This design was run with a modified .lib file in place of the original IHP SG13G2 PDK's. Gate delays, capacitances and power were changed (see the excerpt below), so these are not the results of the original IHP SG13G2. The PDK's .lef, .gds and wire RC files are unchanged.

<file path="src/rtl/cic_interp_param.sv">
`default_nettype none
// ============================================================================
// Module   : cic_interp_param
// Purpose  : Parametrised Hogenauer CIC interpolator (N combs, zero-stuffer,
//            N integrators) in the clk_8 domain. Optional output clamp is
//            enabled by defining CIC_OUT_SAT_EN.
// Revision : 1.0 - initial release
// ============================================================================
module cic_interp_param #(
  parameter int W_IN      = 11,
  parameter int LOG2_L    = 3,
  parameter int N         = 3,
  parameter int W_OUT     = 20,
  parameter int OUT_SHIFT = 0
) (
  input  logic                    clk_8,
  input  logic                    rst_n,
  input  logic                    en,
  input  logic signed [W_IN-1:0]  in_data,
  input  logic                    in_valid,
  output logic                    in_ready,
  output logic signed [W_OUT-1:0] out_data,
  output logic                    out_valid,
  output logic                    underrun
);

  localparam int W_ACC = W_IN + N * LOG2_L;
  localparam int W_S   = W_ACC - OUT_SHIFT;

  logic [LOG2_L-1:0]       r_ph;
  logic                    w_slot;
  logic signed [W_ACC-1:0] w_c [0:N];
  logic signed [W_ACC-1:0] r_d [1:N];
  logic signed [W_ACC-1:0] r_u;
  logic signed [W_ACC-1:0] r_i [1:N];
  logic [N+1:0]            r_vpipe;
  logic signed [W_S-1:0]   w_s;
  logic signed [W_OUT-1:0] w_narrow;

  assign w_slot    = en & rst_n & (r_ph == '0);
  assign in_ready  = w_slot;
  assign out_valid = r_vpipe[N+1];

  // A missing sample at a slot enters the combs as zero
  assign w_c[0] = in_valid ? {{(W_ACC-W_IN){in_data[W_IN-1]}}, in_data} : '0;

  for (genvar gk = 1; gk <= N; gk++) begin : g_comb
    assign w_c[gk] = w_c[gk-1] - r_d[gk];
  end

  assign w_s = r_i[N][W_ACC-1:OUT_SHIFT];

  if (OUT_SHIFT > 0) begin : g_drop_lsb
    logic w_unused_lo;
    assign w_unused_lo = ^r_i[N][OUT_SHIFT-1:0];
  end

  if (W_OUT > W_S) begin : g_ext
    assign w_narrow = {{(W_OUT-W_S){w_s[W_S-1]}}, w_s};
  end else if (W_OUT == W_S) begin : g_same
    assign w_narrow = w_s;
  end else begin : g_narrow
`ifdef CIC_OUT_SAT_EN
    logic w_ovf;
    // Dropped MSBs must all equal the sign bit, otherwise clamp
    assign w_ovf    = (w_s[W_S-1:W_OUT-1] != {(W_S-W_OUT+1){w_s[W_S-1]}});
    assign w_narrow = !w_ovf      ? w_s[W_OUT-1:0] :
                      w_s[W_S-1]  ? {1'b1, {(W_OUT-1){1'b0}}} :
                                    {1'b0, {(W_OUT-1){1'b1}}};
`else
    logic w_unused_hi;
    assign w_unused_hi = ^w_s[W_S-1:W_OUT];
    assign w_narrow    = w_s[W_OUT-1:0];
`endif
  end

  always_ff @(posedge clk_8 or negedge rst_n) begin
    if (!rst_n) begin
      r_ph     <= '0;
      r_u      <= '0;
      r_vpipe  <= '0;
      out_data <= '0;
      underrun <= 1'b0;
      for (int k = 1; k <= N; k++) begin
        r_d[k] <= '0;
        r_i[k] <= '0;
      end
    end else if (!en) begin
      r_ph     <= '0;
      r_u      <= '0;
      r_vpipe  <= '0;
      out_data <= '0;
      underrun <= 1'b0;
      for (int k = 1; k <= N; k++) begin
        r_d[k] <= '0;
        r_i[k] <= '0;
      end
    end else begin
      r_ph     <= r_ph + 1'b1;
      r_vpipe  <= {r_vpipe[N:0], 1'b1};
      underrun <= w_slot & ~in_valid;
      out_data <= w_narrow;
      if (w_slot) begin
        r_u <= w_c[N];
        for (int k = 1; k <= N; k++) begin
          r_d[k] <= w_c[k-1];
        end
      end else begin
        r_u <= '0;
      end
      r_i[1] <= r_i[1] + r_u;
      for (int k = 2; k <= N; k++) begin
        r_i[k] <= r_i[k] + r_i[k-1];
      end
    end
  end

endmodule
`default_nettype wire

</file>
<file path="config.mk">
export PLATFORM = ihp-sg13g2
export DESIGN_NAME = cic_interp_param
export DESIGN_NICKNAME = d
export VERILOG_FILES = /design/src/rtl/cic_interp_param.sv
export SDC_FILE = /design/constraint.sdc
export NUM_CORES = 1
export LEC_CHECK = 0
export ABC_AREA = 1
export BUFFER_PORTS_ARGS = -buffer_cell sg13g2_buf_1
export CAP_MARGIN = 10
export CORE_MARGIN = 35
export CORE_UTILIZATION = 35
export DETAILED_ROUTE_END_ITERATION = 6
export LIB_FILES = /design/modified/sg13g2_stdcell_typ_1p20V_25C.lib
export SETUP_SLACK_MARGIN = 0.4
export SYNTH_ARGS = -nofsm -noshare
export SYNTH_HDL_FRONTEND = slang
export SYNTH_SLANG_ARGS = --single-unit
</file>
<file path="constraint.sdc">
create_clock -name clk_8 -period 3.1 [get_ports clk_8]
set_clock_uncertainty 0.05 [all_clocks]
set_input_delay 0.465 -clock clk_8 [delete_from_list [all_inputs] [get_ports clk_8]]
set_output_delay 0.465 -clock clk_8 [all_outputs]
set_load 0.02 [all_outputs]
</file>
<file path="ihp-sg13g2_excerpts/config.mk">
# Some lines of ihp-sg13g2/config.mk
# A value set with ?= is a default, which the design's own settings replace.
export DONT_USE_CELLS += \
sg13g2_lgcp_1 \
sg13g2_sighold \
sg13g2_slgcp_1 \
sg13g2_dfrbp_2
export CORE_MARGIN ?= 17.5
export PLACE_DENSITY ?= 0.65
export MIN_ROUTING_LAYER    ?= Metal2
export MAX_ROUTING_LAYER    ?= Metal5
</file>
<file path="ihp-sg13g2_excerpts/tech.lef">
# Some lines of ihp-sg13g2/lef/sg13g2_tech.lef
LAYER Metal2
  TYPE ROUTING ;
  DIRECTION VERTICAL ;
  PITCH 0.48 ;
  WIDTH 0.20 ;
END Metal2
LAYER Metal3
  TYPE ROUTING ;
  DIRECTION HORIZONTAL ;
  PITCH 0.42 ;
  WIDTH 0.20 ;
END Metal3
LAYER Metal4
  TYPE ROUTING ;
  DIRECTION VERTICAL ;
  PITCH 0.48 ;
  WIDTH 0.20 ;
END Metal4
LAYER Metal5
  TYPE ROUTING ;
  DIRECTION HORIZONTAL ;
  PITCH 0.42 ;
  WIDTH 0.20 ;
END Metal5
# Some lines of ihp-sg13g2/lef/sg13g2_stdcell.lef
SITE CoreSite
  CLASS CORE ;
  SIZE 0.48 BY 3.78 ;
END CoreSite
</file>
<file path="ihp-sg13g2_excerpts/setRC.tcl">
# Some lines of ihp-sg13g2/setRC.tcl
# kohm/um and pF/um, for estimates until the routed wires are extracted.
set_layer_rc -layer Metal2 -resistance 2.53519E-03 -capacitance 1.69121E-04
set_layer_rc -layer Metal3 -resistance 1.54329E-03 -capacitance 1.82832E-04
set_layer_rc -layer Metal4 -resistance 6.31424E-04 -capacitance 1.66454E-04
set_layer_rc -layer Metal5 -resistance 6.84051E-04 -capacitance 8.57431E-05
set_wire_rc -signal -resistance 2.07259E-03 -capacitance 1.73072E-04
set_wire_rc -clock -resistance 2.48603E-03 -capacitance 1.44812E-04
</file>
<file path="ihp-sg13g2_excerpts/modified/cells.lib">
/* Modified .lib (not the original IHP SG13G2 values) */
/* An excerpt, not the whole library; the values are the modified ones that the flow read. It holds,
   for a selection of cell families, the type with the most total area after synthesis (run 1). Some
   cells of the worst setup path after layout (run 1) are included. Delay tables are given for some
   arcs of that path, cut to the rows and columns near its slews and loads. Where several tables fit
   an arc's edges, the slowest sets its delay; tables that set no delay on this path are left out.
   The other tables are samples, cut to their first index points. Everything else is left out. */
/* /design/modified/sg13g2_stdcell_typ_1p20V_25C.lib (modified) */
library (sg13g2_stdcell_typ_1p20V_25C) {
  delay_model : table_lookup;
  capacitive_load_unit (1,pf);
  leakage_power_unit : "1pW";
  time_unit : "1ns";
  voltage_unit : "1V";
  input_threshold_pct_fall : 50;
  input_threshold_pct_rise : 50;
  nom_voltage : 1.2;
  output_threshold_pct_fall : 50;
  output_threshold_pct_rise : 50;
  slew_lower_threshold_pct_fall : 20;
  slew_lower_threshold_pct_rise : 20;
  slew_upper_threshold_pct_fall : 80;
  slew_upper_threshold_pct_rise : 80;
  power_lut_template (POWER_7x7ds1) {
    variable_1 : input_transition_time;
    variable_2 : total_output_net_capacitance;
  }
  lu_table_template (TIMING_DELAY_7x7ds1) {
    variable_1 : input_net_transition;
    variable_2 : total_output_net_capacitance;
  }
  power_lut_template (passive_POWER_7x1ds1) {
    variable_1 : input_transition_time;
  }
  cell (sg13g2_a21oi_1) {
    area : 9.072;
    cell_leakage_power : 115.622;
    pin (Y) {
      direction : "output";
      function : "!((A1*A2)+B1)";
    }
    pin (A1) {
      direction : "input";
      capacitance : 0.00277281;
    }
    pin (A2) {
      direction : "input";
      capacitance : 0.00280553;
    }
    pin (B1) {
      direction : "input";
      capacitance : 0.00264803;
    }
  }
  cell (sg13g2_a21oi_2) {
    area : 14.5152;
    pin (Y) {
      direction : "output";
      function : "!((A1*A2)+B1)";
      timing () {
        related_pin : "A2";
        timing_sense : negative_unate;
        timing_type : combinational;
        cell_fall (TIMING_DELAY_7x7ds1) {
          index_1 ("0.0966, 0.174, 0.3294");
          index_2 ("0.001, 0.0468, 0.078");
          values ( \
            "0.0611434, 0.156028, 0.213565", \
            "0.0771066, 0.184746, 0.244665", \
            "0.0990481, 0.232174, 0.299044" \
          );
        }
      }
    }
    pin (A1) {
      direction : "input";
      capacitance : 0.005348;
    }
    pin (A2) {
      direction : "input";
      capacitance : 0.00559386;
    }
    pin (B1) {
      direction : "input";
      capacitance : 0.0051889;
    }
  }
  cell (sg13g2_and2_1) {
    area : 9.072;
    cell_leakage_power : 148.619;
    pin (X) {
      direction : "output";
      function : "(A*B)";
      timing () {
        related_pin : "A";
        timing_sense : positive_unate;
        timing_type : combinational;
        cell_rise (TIMING_DELAY_7x7ds1) {
          index_1 ("0.0186, 0.0966, 0.174");
          index_2 ("0.001, 0.0234");
          values ( \
            "0.078231, 0.159397", \
            "0.116215, 0.198529", \
            "0.141141, 0.22443" \
          );
        }
      }
    }
    pin (A) {
      direction : "input";
      capacitance : 0.00241543;
    }
    pin (B) {
      direction : "input";
      capacitance : 0.00240931;
    }
  }
  cell (sg13g2_buf_1) {
    area : 7.2576;
    cell_leakage_power : 93.7694;
    pin (X) {
      direction : "output";
      function : "A";
    }
    pin (A) {
      direction : "input";
      capacitance : 0.00178808;
    }
  }
  cell (sg13g2_buf_8) {
    area : 23.5872;
    pin (X) {
      direction : "output";
      function : "A";
      timing () {
        related_pin : "A";
        timing_sense : positive_unate;
        timing_type : combinational;
        cell_fall (TIMING_DELAY_7x7ds1) {
          index_1 ("0.0186, 0.0966, 0.174");
          index_2 ("0.001, 0.1872");
          values ( \
            "0.0687145, 0.140157", \
            "0.109216, 0.181977", \
            "0.136181, 0.211301" \
          );
        }
      }
    }
    pin (A) {
      direction : "input";
      capacitance : 0.00676697;
    }
  }
  cell (sg13g2_dfrbpq_1) {
    area : 48.9888;
    cell_leakage_power : 505.411;
    pin (Q) {
      direction : "output";
      function : "IQ";
      timing () {
        related_pin : "CLK";
        timing_sense : non_unate;
        timing_type : rising_edge;
        cell_rise (TIMING_DELAY_7x7ds1) {
          index_1 ("0.0186, 0.0966");
          index_2 ("0.001, 0.0234");
          values ( \
            "0.209458, 0.296885", \
            "0.259803, 0.348001" \
          );
        }
      }
    }
    pin (CLK) {
      direction : "input";
      capacitance : 0.00185569;
      internal_power () {
        rise_power (passive_POWER_7x1ds1) {
          index_1 ("0.0186, 0.0966, 0.174");
          values ( \
            "0.0166807, 0.0160974, 0.0161372" \
          );
        }
      }
    }
    pin (D) {
      direction : "input";
      capacitance : 0.000951145;
    }
    pin (RESET_B) {
      direction : "input";
      capacitance : 0.00340806;
    }
    ff (IQ,IQN) {
      clear : "RESET_B'";
      clocked_on : "CLK";
      next_state : "D";
    }
  }
  cell (sg13g2_inv_1) {
    area : 5.4432;
    cell_leakage_power : 32.1316;
    pin (Y) {
      direction : "output";
      function : "!(A)";
      timing () {
        related_pin : "A";
        timing_sense : negative_unate;
        timing_type : combinational;
        cell_rise (TIMING_DELAY_7x7ds1) {
          index_1 ("0.0186, 0.0966, 0.174");
          index_2 ("0.001, 0.0234");
          values ( \
            "0.0205647, 0.0848969", \
            "0.0398334, 0.127379", \
            "0.0494593, 0.16103" \
          );
        }
      }
    }
    pin (A) {
      direction : "input";
      capacitance : 0.00289612;
    }
  }
  cell (sg13g2_nand2_1) {
    area : 7.2576;
    cell_leakage_power : 61.7467;
    pin (Y) {
      direction : "output";
      function : "!(A*B)";
      internal_power () {
        related_pin : "B";
        rise_power (POWER_7x7ds1) {
          index_1 ("0.0186, 0.0966, 0.174");
          index_2 ("0.001, 0.0234, 0.039");
          values ( \
            "0.00255114, 0.0027441, 0.00271182", \
            "0.00235163, 0.00256606, 0.00257286", \
            "0.00250378, 0.00248541, 0.00253394" \
          );
        }
      }
    }
    pin (A) {
      direction : "input";
      capacitance : 0.00282821;
    }
    pin (B) {
      direction : "input";
      capacitance : 0.00291856;
    }
  }
  cell (sg13g2_nand3_1) {
    area : 9.072;
    pin (Y) {
      direction : "output";
      function : "!(A*B*C)";
      timing () {
        related_pin : "A";
        timing_sense : negative_unate;
        timing_type : combinational;
        cell_fall (TIMING_DELAY_7x7ds1) {
          index_1 ("0.0966, 0.174");
          index_2 ("0.001, 0.0234");
          values ( \
            "0.0985773, 0.308255", \
            "0.121599, 0.358307" \
          );
        }
      }
    }
    pin (A) {
      direction : "input";
      capacitance : 0.00282217;
    }
    pin (B) {
      direction : "input";
      capacitance : 0.0029493;
    }
    pin (C) {
      direction : "input";
      capacitance : 0.00291959;
    }
  }
  cell (sg13g2_nor2_1) {
    area : 7.2576;
    cell_leakage_power : 47.2664;
    pin (Y) {
      direction : "output";
      function : "!(A+B)";
      timing () {
        related_pin : "A";
        timing_sense : negative_unate;
        timing_type : combinational;
        cell_rise (TIMING_DELAY_7x7ds1) {
          index_1 ("0.0186, 0.0966");
          index_2 ("0.001, 0.0234");
          values ( \
            "0.0616634, 0.254188", \
            "0.0964476, 0.299939" \
          );
        }
      }
    }
    pin (A) {
      direction : "input";
      capacitance : 0.00282783;
    }
    pin (B) {
      direction : "input";
      capacitance : 0.00271473;
    }
  }
  cell (sg13g2_o21ai_1) {
    area : 9.072;
    cell_leakage_power : 105.111;
    pin (Y) {
      direction : "output";
      function : "!((A1+A2)*B1)";
      timing () {
        related_pin : "A2";
        timing_sense : negative_unate;
        timing_type : combinational;
        cell_rise (TIMING_DELAY_7x7ds1) {
          index_1 ("0.0186, 0.0966, 0.174");
          index_2 ("0.001, 0.0234");
          values ( \
            "0.0502961, 0.186073", \
            "0.0755918, 0.216713", \
            "0.0933461, 0.246644" \
          );
        }
      }
      internal_power () {
        related_pin : "B1";
        rise_power (POWER_7x7ds1) {
          index_1 ("0.0186, 0.0966");
          index_2 ("0.001, 0.0234, 0.039");
          values ( \
            "0.00195054, 0.00254204, 0.00253326", \
            "0.0017739, 0.00227019, 0.00231508" \
          );
        }
      }
    }
    pin (A1) {
      direction : "input";
      capacitance : 0.0030344;
    }
    pin (A2) {
      direction : "input";
      capacitance : 0.00300654;
    }
    pin (B1) {
      direction : "input";
      capacitance : 0.00288867;
    }
  }
  cell (sg13g2_or2_1) {
    area : 9.072;
    cell_leakage_power : 98.8097;
    pin (X) {
      direction : "output";
      function : "(A+B)";
      timing () {
        related_pin : "A";
        timing_sense : positive_unate;
        timing_type : combinational;
        cell_rise (TIMING_DELAY_7x7ds1) {
          index_1 ("0.0186, 0.0966, 0.174");
          index_2 ("0.001, 0.0234, 0.039");
          values ( \
            "0.047348, 0.102766, 0.13925", \
            "0.0785655, 0.134424, 0.170952", \
            "0.0986975, 0.155286, 0.19178" \
          );
        }
      }
    }
    pin (A) {
      direction : "input";
      capacitance : 0.00244406;
    }
    pin (B) {
      direction : "input";
      capacitance : 0.00227415;
    }
  }
  cell (sg13g2_xnor2_1) {
    area : 14.5152;
    cell_leakage_power : 212.296;
    pin (Y) {
      direction : "output";
      function : "!(A^B)";
    }
    pin (A) {
      direction : "input";
      capacitance : 0.00371038;
    }
    pin (B) {
      direction : "input";
      capacitance : 0.00335828;
    }
  }
  cell (sg13g2_xor2_1) {
    area : 14.5152;
    pin (X) {
      direction : "output";
      function : "(A^B)";
      timing () {
        related_pin : "A";
        timing_sense : positive_unate;
        timing_type : combinational;
        when : "!B";
        cell_rise (TIMING_DELAY_7x7ds1) {
          index_1 ("0.0966, 0.174, 0.3294");
          index_2 ("0.001, 0.0234");
          values ( \
            "0.111963, 0.249084", \
            "0.13762, 0.27409", \
            "0.175444, 0.311164" \
          );
        }
      }
    }
    pin (A) {
      direction : "input";
      capacitance : 0.00379188;
    }
    pin (B) {
      direction : "input";
      capacitance : 0.0033895;
    }
  }
}
</file>
Results with the modified .lib:
Word level (Yosys, flattened, before mapping):

Index checks and enable logic that the tools add are counted.

* add/sub/neg operators: 7
* eq/ne operators: 1
* multiplexer cells: 10
* bitwise gates (word level): 4
* reductions and logical operators: 1

Operators with widths (count)
* $mux 60: 3
* $mux 20: 4
* $add 20x20->20: 3
* $sub 20x20->20: 3
* $mux 5: 1
* $add 3x1->3 const B: 1
* $and 1x1->1: 3
* $logic_not 3->1: 1
* $mux 3: 1
* $ne 2x1->1 const B: 1
* $mux 1: 1
* $not 1->1: 1

* register bits after elaboration: 169
* output and inout port bits: 23
* logic and storage cells: 34

Longest topological paths before layout:

Gate-level depths: netlist (run 1).

* depth in word-level cells: 6
* mapped depth: 27
* gate-level depth less buffers: 27

Worst setup path after synthesis (run 1):

No wires, ideal clock.

* kind: input to register
* start: in in_data[1]
* end: reg r_u[19]
* arrival: 2.676 ns
* setup slack: 0.212 ns
* cell stages on the path: 25
* cells stage by stage: buf_8 > nand3_1 > o21ai_1 > a21oi_2 > o21ai_1 > xor2_1 > xnor2_1 > o21ai_1 > a21oi_2 > a21oi_2 > a21oi_2 > or2_1 > a21oi_2 > a21oi_2 > a21oi_1 > buf_4 > inv_2 > buf_8 > nand2_1 > nand2b_1 > o21ai_1 > nand3_1 > a21oi_2 > o21ai_1 > a21oi_1

* cells in the longest elaborated chain, start to end: 6

Ends and longest elaborated chain
* from (decl): line 19 `input logic signed [W_IN-1:0] in_data,`
* $mux 20: line 45 `assign w_c[0] = in_valid ? {{(W_ACC-W_IN){in_data[W_IN-1]}}, in_data} : '0;`
* $sub 20x20->20 (3 in a row): line 48 `assign w_c[gk] = w_c[gk-1] - r_d[gk];`
* $mux 20: line 103 `if (w_slot) begin`
* $mux 20: line 88 `end else if (!en) begin`
* to (signal assigned): line 104 `r_u <= w_c[N];`
* to (decl): line 34 `logic signed [W_ACC-1:0] r_u;`

Every way passes these cells.
A chain may end at the register's enable or synchronous reset.

Final worst setup path (run 1):

* start: in in_valid
* end: reg r_d[11] (netlist name)

* cells in the longest elaborated chain, start to end: 5

Ends and longest elaborated chain
* from (decl): line 20 `input logic in_valid,`
* $mux 20: line 45
* $sub 20x20->20 (2 in a row): line 48
* $mux 60: line 103
* $mux 60: line 88
* to (signal, indexed assignment): line 106 `r_d[k] <= w_c[k-1];`
* to (decl): line 33 `logic signed [W_ACC-1:0] r_d [1:N];`

Every way passes these cells. The select of a mux whose other input is x is not followed.

Use of the excerpt's cells after synthesis (run 1):

Cells by type
* dfrbpq_1: count 152, area 7446.3 um^2
* o21ai_1: count 149, area 1351.7 um^2
* nand2_1: count 152, area 1103.2 um^2
* a21oi_1: count 102, area 925.3 um^2
* nor2_1: count 117, area 849.1 um^2
* inv_1: count 136, area 740.3 um^2
* xnor2_1: count 36, area 522.5 um^2
* xor2_1: count 31, area 450.0 um^2
* a21oi_2: count 28, area 406.4 um^2
* buf_1: count 24, area 174.2 um^2
* and2_1: count 9, area 81.6 um^2
* nand3_1: count 6, area 54.4 um^2
* buf_8: count 2, area 47.2 um^2
* or2_1: count 5, area 45.4 um^2
* other types (12): count 77, area 747.5 um^2
* total: count 1026, area 14945.2 um^2

Cell delays on the worst setup path of the routed design (run 1):

Loads are pin plus wire capacitance. Wire resistance can move a delay away from a plain table lookup.

* kind: input to register
* arrival at the input port: 0.4650 ns

Arcs
* buf_1: arc A to X, edges rise to rise, input wire delay 0.0000 ns, input transition 0.0001 ns, load capacitance 0.0347 pF, arc delay 0.1508 ns, arrival at the output 0.6159 ns
* nand3_1: arc A to Y, edges rise to fall, input wire delay 0.0004 ns, input transition 0.1598 ns, load capacitance 0.0058 pF, arc delay 0.1669 ns, arrival at the output 0.7831 ns
* o21ai_1: arc B1 to Y, edges fall to rise, input wire delay 0.0000 ns, input transition 0.1338 ns, load capacitance 0.0141 pF, arc delay 0.1026 ns, arrival at the output 0.8858 ns
* a21oi_2: arc A2 to Y, edges rise to fall, input wire delay 0.0003 ns, input transition 0.1471 ns, load capacitance 0.0061 pF, arc delay 0.0830 ns, arrival at the output 0.9690 ns
* buf_1: arc A to X, edges fall to fall, input wire delay 0.0000 ns, input transition 0.0471 ns, load capacitance 0.0044 pF, arc delay 0.0796 ns, arrival at the output 1.0486 ns
* xnor2_1: arc A to Y, edges fall to rise, input wire delay 0.0000 ns, input transition 0.0264 ns, load capacitance 0.0130 pF, arc delay 0.1321 ns, arrival at the output 1.1808 ns
* xor2_1: arc A to X, edges rise to rise, input wire delay 0.0002 ns, input transition 0.1381 ns, load capacitance 0.0121 pF, arc delay 0.1932 ns, arrival at the output 1.3742 ns
* a21oi_2: arc A2 to Y, edges rise to fall, input wire delay 0.0001 ns, input transition 0.1335 ns, load capacitance 0.0081 pF, arc delay 0.0844 ns, arrival at the output 1.4588 ns
* o21ai_1: arc A2 to Y, edges fall to rise, input wire delay 0.0000 ns, input transition 0.0502 ns, load capacitance 0.0110 pF, arc delay 0.1222 ns, arrival at the output 1.5810 ns
* a21oi_2: arc A2 to Y, edges rise to fall, input wire delay 0.0002 ns, input transition 0.1213 ns, load capacitance 0.0107 pF, arc delay 0.0871 ns, arrival at the output 1.6682 ns
* a21oi_2: arc A1 to Y, edges fall to rise, input wire delay 0.0001 ns, input transition 0.0549 ns, load capacitance 0.0083 pF, arc delay 0.0680 ns, arrival at the output 1.7363 ns
* a21oi_2: arc A1 to Y, edges rise to fall, input wire delay 0.0000 ns, input transition 0.0599 ns, load capacitance 0.0117 pF, arc delay 0.0670 ns, arrival at the output 1.8034 ns
* (+4 left out)
* buf_1: arc A to X, edges fall to fall, input wire delay 0.0002 ns, input transition 0.1293 ns, load capacitance 0.0052 pF, arc delay 0.1141 ns, arrival at the output 2.3034 ns
* buf_1: arc A to X, edges fall to fall, input wire delay 0.0001 ns, input transition 0.0320 ns, load capacitance 0.0062 pF, arc delay 0.0775 ns, arrival at the output 2.3810 ns
* buf_2: arc A to X, edges fall to fall, input wire delay 0.0001 ns, input transition 0.0313 ns, load capacitance 0.0156 pF, arc delay 0.0942 ns, arrival at the output 2.4753 ns
* buf_8: arc A to X, edges fall to fall, input wire delay 0.0004 ns, input transition 0.0393 ns, load capacitance 0.0072 pF, arc delay 0.0819 ns, arrival at the output 2.5576 ns
* buf_8: arc A to X, edges fall to fall, input wire delay 0.0000 ns, input transition 0.0209 ns, load capacitance 0.0058 pF, arc delay 0.0717 ns, arrival at the output 2.6293 ns
* buf_1: arc A to X, edges fall to fall, input wire delay 0.0001 ns, input transition 0.0196 ns, load capacitance 0.0026 pF, arc delay 0.0622 ns, arrival at the output 2.6916 ns
* buf_1: arc A to X, edges fall to fall, input wire delay 0.0000 ns, input transition 0.0202 ns, load capacitance 0.0031 pF, arc delay 0.0638 ns, arrival at the output 2.7554 ns
* buf_1: arc A to X, edges fall to fall, input wire delay 0.0000 ns, input transition 0.0217 ns, load capacitance 0.0025 pF, arc delay 0.0630 ns, arrival at the output 2.8184 ns
* buf_1: arc A to X, edges fall to fall, input wire delay 0.0000 ns, input transition 0.0202 ns, load capacitance 0.0033 pF, arc delay 0.0644 ns, arrival at the output 2.8828 ns
* buf_1: arc A to X, edges fall to fall, input wire delay 0.0000 ns, input transition 0.0225 ns, load capacitance 0.0034 pF, arc delay 0.0656 ns, arrival at the output 2.9484 ns
* buf_2: arc A to X, edges fall to fall, input wire delay 0.0000 ns, input transition 0.0226 ns, load capacitance 0.0076 pF, arc delay 0.0782 ns, arrival at the output 3.0266 ns
* o21ai_1: arc A2 to Y, edges fall to rise, input wire delay 0.0001 ns, input transition 0.0269 ns, load capacitance 0.0065 pF, arc delay 0.0862 ns, arrival at the output 3.1129 ns

* arrival: 3.1130 ns
* data required time: 3.2246 ns
* setup slack: 0.1116 ns

Results with the modified .lib:
==> reports/qor.yml, run 1 <==
route:
  drt-total-wl_um: 23700
  wl_metal3_um: 10000
  antenna_left: 0
  wl_metal4_um: 408
  routedWlPerCell_um: 17.9
  drc: 0
  wl_metal2_um: 13300
  vias: 6985
  via_per_inst: 5.27
  first_pass_iters: 4
  drt_iter0_drc: 258
place:
  dp_cells: 1156
  port_buffers: 37
  place_congestion: 0.473
  dpl.hpwl_um: 16400
logic_synthesis:
  synth_ff_type: "dfrbpq_1"
  ys_types: 26
  yosysWarnings: 1
  syn_area_per_cell_um2: 14.6
  synth_seq_cells: 152
  syn_area_um2: 14900
  synth_nets: 1041
  synthCells: 1026
  ys_seq_area_share_pct: 49.8
worst_hold_path:
  hp-class: "input pin to flop"
power_and_ir_drop:
  power_frac_seq_pct: 50.0
  power.switching_mw: 1.25
  clkPwrFrac_pct: 34.2
  leakagePower_nw: 1280
  intPower_mw: 7.86
  p_sw_share_pct: 13.7
  comb_power_share_pct: 15.9
  irDropWorstVdd_mv: 14.3
  p_per_area_nw_per_um2: 492
clock_network:
  clk_pin_slew_ps: 30
  clk_latency_ps: 370
  cts_root_buf: "buf_8"
  hold_buffers: 0
  clk_path_buf_depth: 3
  htreeDepth: 5
  cts_tree: "done"
  cts_inserted_buffers: 49
  cts_num_sinks: 152
sta:
  period_minus_slack_ps: 2990
  max_freq_mhz: 335
  grt_setup_unrepaired: "yes"
  maxSlewViolCount: 0
  finalSetupViolations: 0
  hold_viol: 0
  tns_ps: 0
  drv_fanout: 1
  worst_pin_slew_ps: 466
  slew_headroom_pct: 81.4
  period_share_pct: 96.4
critical_path:
  cpMostUsedCell: "buf_1"
  cp.buffers_inverters: 13
  crit_required_ps: 3220
  cp.arrival_ps: 3110
  start_kind: "input pin"
  crit_type: "input pin to flop"
  cp-end-kind: "flop"
  cp_slowest_cell: "xor2_1"
  path_delay_family: "buffers and inverters"
  critPathMaxStageDelay_ps: 190
  path_max_fanout: 8
layout:
  nFillCells: 2469
  nNetsFinal: 1334
  syn_to_final_growth_pct: 23.8
  drive_gt1_share_pct: 11.8
  layout.cells.non_filler: 1325
  final_common_cell: "buf_1"
  final_cell_mix: "buf_1, o21ai_1, dfrbpq_1"
  diodes: 0
die:
  io_pins: 38
  fp.dieH_um: 277
  n_tap_cell: 0
  coreArea_um2: 41400
  dieArea_um2: 76500
  start_util_pct: 36.1
  num_rows: 53
  die_w_um: 277
flow_run:
  maxCapViolations: 0
status:
  status: "finished, violations left"
  violations: "fanout limit"
grt:
  grt_pass1_wl_um: 37500
  antenna_found_initial: 0
  grtUsageTotal_pct: 3.96
  gr-total-overflow: 0
  grt_max_degree: 17
  grt_pass1_vias: 6553
[synthesized netlist by cell type (4+ instances only)]
| library cell | instances | share of area [%] |
|---|---|---|
| nand2b_1 | 15 | 0.91 |
| dfrbpq_1 | 152 | 50 |
| and3_1 | 6 | 0.51 |
| xor2_1 | 31 | 3.0 |
| xnor2_1 | 36 | 3.5 |
| nand3_1 | 6 | 0.36 |
| buf_1 | 24 | 1.2 |
| nor3_1 | 12 | 0.73 |
| and2_1 | 9 | 0.55 |
| nand2_1 | 152 | 7.4 |
| a21oi_1 | 102 | 6.2 |
| nor2b_1 | 30 | 1.8 |
| o21ai_1 | 149 | 9.0 |
| or2_1 | 5 | 0.30 |
| nor2_2 | 4 | 0.29 |
| nor2_1 | 117 | 5.7 |
| a21oi_2 | 28 | 2.7 |
| inv_1 | 136 | 5.0 |
[power by group through the flow]
stage	Sequential [mW]	Clock, mW	Combinational (mW)
after detailed placement	4.58	0	1.14
final	4.55	3.11	1.45
after global placement	4.58	0	1.12
after global routing	4.57	3.25	1.59
after CTS	4.55	3.15	1.26
after floorplan	4.57	0	0.840
[flip-flops by register name (all words and copies together) (netlist names)]
register  flops
underrun      1
r_u          20
w_narrow     20
r_d          43
out_data     20
r_ph          3
r_vpipe       5
r_i          40
[per-layer routing]
metal | track usage [%] | up-vias | part of all wire [%]
Metal4 | 0 | 0 | 1.7
Metal3 | 6.43 | 90 | 42
Metal2 | 9.74 | 2906 | 56
Metal5 | 0 | - | 0
Metal1 | - | 3989 | -
[logic make-up after synthesis]
family          after synthesis  synth area share (%)
simple gates                358                  18.7
compound gates              281                  18.1
buf+inv                     168                  6.87
flops                       152                  49.8
xor+xnor                     67                  6.51
[worst paths after layout]
kind                       startpoint            to  slack (ps)  cells past startpoint
max                          in_valid       r_d[11]         110                     28
min in group asynchronous       rst_n       r_u[11]         520                      2
max reg2reg                   r_d[41]       r_d[11]         110                     28
min reg2reg                r_vpipe[3]    r_vpipe[4]         290                      2
max in group asynchronous       rst_n  out_data[19]        1400                      7
min                        in_data[2]       r_d[42]         290                      3
[tightest hold or removal path, stage by stage]
cell,delay (ps)
buf_1,70
nand2_2,70
o21ai_1,50
[cell type report]
type                       instances  area (µm²)  share of cell area [%]
timing repair buffer             272        2020                    10.9
sequential                       152        7460                    40.3
clock buffer                      57        1580                    8.52
inverter                         138         764                    4.13
multi-input combinational        706        6690                    36.2
[stage by stage]
| stage | power, mW | hold slack, ps | utilization (%) | setup slack, ps | instance area [µm²] |
|---|---|---|---|---|---|
| final | 9.11 | 288 | 44.8 | 112 | 18500 |
| after global routing | 9.41 | 265 | 44.8 | -163 | 18500 |
| after CTS | 8.96 | 262 | 43.4 | 253 | 17900 |
| after detailed placement | 5.73 | 281 | 38.3 | -156 | 15800 |
| after global placement | 5.69 | 281 | 38.3 | -48.5 | 15800 |
| after floorplan | 5.41 | 274 | - | 217 | 15000 |
[repair_timing]
item / CTS / global route
pin swaps: 29 / 66
resized for setup: 24 / 39
setup endpoints to repair: 16 / 33
setup buffers: 56 / 56
Power figures use the tool's default switching activity.
==> inputs of run 2 (changes only) <==
--- a/config.mk
+++ b/config.mk
@@ -8,6 +8,7 @@
 export ABC_AREA = 1
 export BUFFER_PORTS_ARGS = -buffer_cell sg13g2_buf_1
 export CAP_MARGIN = 10
+export CORE_ASPECT_RATIO = 1.1
 export CORE_MARGIN = 35
 export CORE_UTILIZATION = 35
 export DETAILED_ROUTE_END_ITERATION = 6
Results with the modified .lib:
==> reports/qor.yml, run 2 (synthesized netlist as in run 1, its figures left out) <==
route:
  drc: 0
  wl_metal2_um: 14700
  routedWlPerCell_um: 19.1
  antenna_left: 0
  first_pass_iters: 4
  wl_metal4_um: 907
  via_per_inst: 5.50
  vias: 7513
  drt_iter0_drc: 256
  wl_metal3_um: 10500
  drt-total-wl_um: 26100
critical_path:
  crit_required_ps: 3260
  path_max_fanout: 4
  cp-end-kind: "flop"
  crit_type: "flop to flop"
  cp_slowest_cell: "dfrbpq_2"
  start_kind: "flop"
  cp.buffers_inverters: 26
  cpMostUsedCell: "buf_1"
  path_delay_family: "buffers and inverters"
  cp.arrival_ps: 3220
  critPathMaxStageDelay_ps: 260
flow_run:
  maxCapViolations: 0
layout:
  top_register: "r_d"
  diodes: 0
  final_common_cell: "buf_1"
  final_cell_mix: "buf_1, o21ai_1, dfrbpq_1"
  drive_gt1_share_pct: 14.3
  top_regs: "r_d (43), r_i (40)"
  largest_register_ffs: 43
  nNetsFinal: 1376
  syn_to_final_growth_pct: 26.4
  final_core_util_pct: 45.3
sta:
  worst_pin_slew_ps: 485
  drv_fanout: 1
  slew_headroom_pct: 80.7
  finalSetupViolations: 0
  period_share_pct: 98.7
  setup_slack_ps: 39.2
  hold_viol: 0
  grt_setup_unrepaired: "yes"
  tns_ps: 0
  maxSlewViolCount: 0
  hold_ws_ps: 284
  max_freq_mhz: 327
  period_minus_slack_ps: 3060
place:
  place_congestion: 0.474
  dp_slack_ps: -131
  port_buffers: 37
  dpl.hpwl_um: 16200
clock_network:
  htreeDepth: 5
  hold_buffers: 0
  cts_root_buf: "buf_8"
  clk_pin_slew_ps: 30
  cts_inserted_buffers: 49
  clk_latency_ps: 370
  cts_num_sinks: 152
  clk_path_buf_depth: 3
  cts_tree: "done"
die:
  start_util_pct: 35.9
  n_tap_cell: 0
  die_w_um: 267
  coreArea_um2: 41700
  io_pins: 38
  dieArea_um2: 76600
  num_rows: 56
  fp.dieH_um: 287
grt:
  gr-total-overflow: 0
  grtUsageTotal_pct: 4.25
  grt_pass1_wl_um: 40000
  antenna_found_initial: 0
  grt_pass1_vias: 6767
  grt_max_degree: 17
power_and_ir_drop:
  leakagePower_nw: 1270
  p_per_area_nw_per_um2: 481
  p_total_mw: 9.09
  irDropWorstVdd_mv: 14.2
status:
  status: "finished, violations left"
  violations: "fanout limit"
worst_hold_path:
  hp-class: "input pin to flop"
## run 2: worst reg2reg max path: cells and delay by family (launching register included)
family                 cells  stage delay, ps
XOR/XNOR                   1             140
AO/OA/AOI/OAI              3             180
buffers and inverters     26            1890
flip-flops                 1             260
AND/OR/NAND/NOR            3             370
## run 2: final cells by class
class                      instances  area [µm²]
timing repair buffer             314        2350
clock buffer                      57        1580
inverter                         138         764
multi-input combinational        706        6740
sequential                       152        7460
fill                            2497       22800
## run 2: final timing paths
path	startpoint	to	slack [ps]	cells past startpoint
min in group asynchronous	rst_n	r_d[10]	470	1
worst max-delay path	r_i[21]	r_i[23]	40	33
max in group asynchronous	rst_n	w_narrow[4]	1430	6
worst min register to register	r_vpipe[1]	r_vpipe[2]	290	2
worst min-delay path	in_data[8]	r_d[48]	280	3
worst max register to register	r_i[21]	r_i[23]	40	33
## run 2: layer usage
metal	vias to the layer above	track usage (%)	share of wire, %
Metal1	4076	-	-
Metal2	3254	11.0	56
Metal3	183	6.43	40
Metal4	0	0.0447	3.5
Metal5	-	0	0
## run 2: metrics by stage
stage	std cells	instance area, µm²
global placement	1124	15600
finish	1367	18900
CTS	1294	18200
floorplan	1026	15000
global route	1367	18900
detailed placement	1124	15600
## run 2: timing repair
| item | CTS | global route |
|---|---|---|
| pin swaps | 27 | 59 |
| endpoints found under the setup margin | 15 | 36 |
| endpoints found under the hold margin | 0 | 0 |
| resized for setup | 37 | 64 |
| setup buffers | 113 | 73 |
## run 2: report_power, final
| group | total [mW] | switching, mW | internal, mW |
|---|---|---|---|
| Clock | 3.13 | 0.546 | 2.58 |
| Combinational | 1.41 | 0.640 | 0.766 |
| Sequential | 4.55 | 0.0921 | 4.46 |
| Total | 9.09 | 1.28 | 7.81 |
==> inputs of run 3 (changes only) <==
--- a/config.mk
+++ b/config.mk
@@ -8,11 +8,15 @@
 export ABC_AREA = 1
 export BUFFER_PORTS_ARGS = -buffer_cell sg13g2_buf_1
 export CAP_MARGIN = 10
+export CELL_PAD_IN_SITES_DETAIL_PLACEMENT = 1
+export CELL_PAD_IN_SITES_GLOBAL_PLACEMENT = 1
 export CORE_ASPECT_RATIO = 1.1
 export CORE_MARGIN = 35
 export CORE_UTILIZATION = 35
 export DETAILED_ROUTE_END_ITERATION = 6
 export LIB_FILES = /design/modified/sg13g2_stdcell_typ_1p20V_25C.lib
+export MAX_ROUTING_LAYER = Metal4
+export PLACE_DENSITY_LB_ADDON = 0.1
 export SETUP_SLACK_MARGIN = 0.4
 export SYNTH_ARGS = -nofsm -noshare
 export SYNTH_HDL_FRONTEND = slang
Results with the modified .lib:
==> reports/qor.yml, run 3 (synthesized netlist as in run 1, its figures left out) <==
sta:
  finalSetupViolations: 1
  period_minus_slack_ps: 3210
  drv_fanout: 1
  setup_slack_ps: -107
  grt_setup_unrepaired: "yes"
  max_freq_mhz: 312
  period_share_pct: 103
  maxSlewViolCount: 0
  hold_viol: 0
  slew_headroom_pct: 91.2
  worst_pin_slew_ps: 221
clock_network:
  cts_inserted_buffers: 49
  htreeDepth: 5
  hold_buffers: 0
  clk_path_buf_depth: 3
  clk_latency_ps: 380
  cts_num_sinks: 152
  clk_pin_slew_ps: 30
  cts_root_buf: "buf_8"
  cts_tree: "done"
status:
  status: "finished, violations left"
  violations: "fanout limit, setup timing"
die:
  coreArea_um2: 41700
  num_rows: 56
  start_util_pct: 35.9
  io_pins: 38
  die_w_um: 267
  n_tap_cell: 0
  fp.dieH_um: 287
  dieArea_um2: 76600
critical_path:
  crit_required_ps: 3270
  cp_slowest_cell: "dfrbpq_2"
  rrSetupSlack_ps: -110
  cpMostUsedCell: "buf_1"
  start_kind: "flop"
  cp.arrival_ps: 3380
  cp-end-kind: "flop"
  path_max_fanout: 4
  critPathMaxStageDelay_ps: 260
  crit_type: "flop to flop"
grt:
  grt_max_degree: 17
  gr-total-overflow: 0
  grtUsageTotal_pct: 6.28
  antenna_found_initial: 0
  grt_pass1_wl_um: 43000
  grt_pass1_vias: 7432
power_and_ir_drop:
  clkPwrFrac_pct: 34.6
  p_sw_share_pct: 14.0
  p_total_mw: 9.06
  p_per_area_nw_per_um2: 478
  comb_power_share_pct: 15.2
  leakagePower_nw: 1150
  intPower_mw: 7.78
  irDropWorstVdd_mv: 7.17
  power.switching_mw: 1.27
  power_frac_seq_pct: 50.3
flow_run:
  maxCapViolations: 0
place:
  port_buffers: 37
  place_area_um2: 16000
  place_congestion: 0.591
  dpl.hpwl_um: 18400
route:
  via_per_inst: 5.32
  antenna_left: 0
  first_pass_iters: 5
  drt_iter0_drc: 186
  routedWlPerCell_um: 19.8
  drc: 0
  drt-total-wl_um: 27400
  vias: 7353
layout:
  top_regs: "r_d (43), r_i (40)"
  final_area_um2: 19000
  largest_register_ffs: 43
  final_cell_mix: "buf_1, o21ai_1, dfrbpq_1"
  nNetsFinal: 1391
  final_common_cell: "buf_1"
  syn_to_final_growth_pct: 26.8
  drive_gt1_share_pct: 12.1
  top_register: "r_d"
  diodes: 0
worst_hold_path:
  hp-class: "input pin to flop"
-- run 3: critical path: cells and delay by family, from the launching register on --
family	cells	cell delay, ps
buffers and inverters	27	2080
AND/OR/NAND/NOR	3	350
flip-flops	1	260
AO/OA/AOI/OAI	3	200
XOR/XNOR	1	140
-- run 3: what timing repair did --
action	CTS	global route
pin swaps	39	61
setup buffers	81	66
gates resized for setup	29	44
endpoints found under the setup margin	17	36
-- run 3: final timing paths --
check	from	to	cells past startpoint
max in group asynchronous	rst_n	w_narrow[8]	6
min in group asynchronous	rst_n	r_d[41]	1
worst max register to register	r_i[21]	r_i[23]	34
worst min register to register	r_vpipe[0]	r_vpipe[1]	2
worst max-delay path	r_i[21]	r_i[23]	34
worst min-delay path	in_data[8]	r_d[48]	3
-- run 3: power groups by stage --
stage / clock, mW / combinational [mW] / sequential (mW)
5_1_grt: 3.29 / 1.53 / 4.57
3_5_place_dp: 0 / 1.20 / 4.59
3_3_place_gp: 0 / 1.18 / 4.58
4_1_cts: 3.19 / 1.29 / 4.55
6_report: 3.13 / 1.37 / 4.55
2_1_floorplan: 0 / 0.840 / 4.57
-- run 3: final cells by class --
class | count | area [µm²]
fillers | 2985 | 22700
inverters | 138 | 764
repair buffers | 329 | 2450
flip-flops and latches | 152 | 7450
multi-input cells | 706 | 6710
clock buffers | 57 | 1580
-- run 3: metal layers --
layer | global-route usage (%) | up-vias | routed length (µm)
Metal3 | 7.56 | 44 | 11800
Metal1 | - | 4110 | -
Metal5 | - | - | 0
Metal4 | 0.0168 | 0 | 219
Metal2 | 10.9 | 3199 | 15400
-- run 3: through the flow --
| step | hold slack (ps) | setup slack [ps] | std cells | utilization (%) | setup TNS, ps |
|---|---|---|---|---|---|
| 3_3_place_gp | 277 | -20.6 | 1178 | 38.4 | -20.6 |
| 3_5_place_dp | 284 | -143 | 1178 | 38.4 | -306 |
| 6_report | 290 | -107 | 1382 | 45.5 | -107 |
| 5_1_grt | 268 | -256 | 1382 | 45.5 | -305 |
| 4_1_cts | 273 | 295 | 1316 | 43.9 | 0 |
| 2_1_floorplan | 274 | 217 | 1026 | - | 0 |
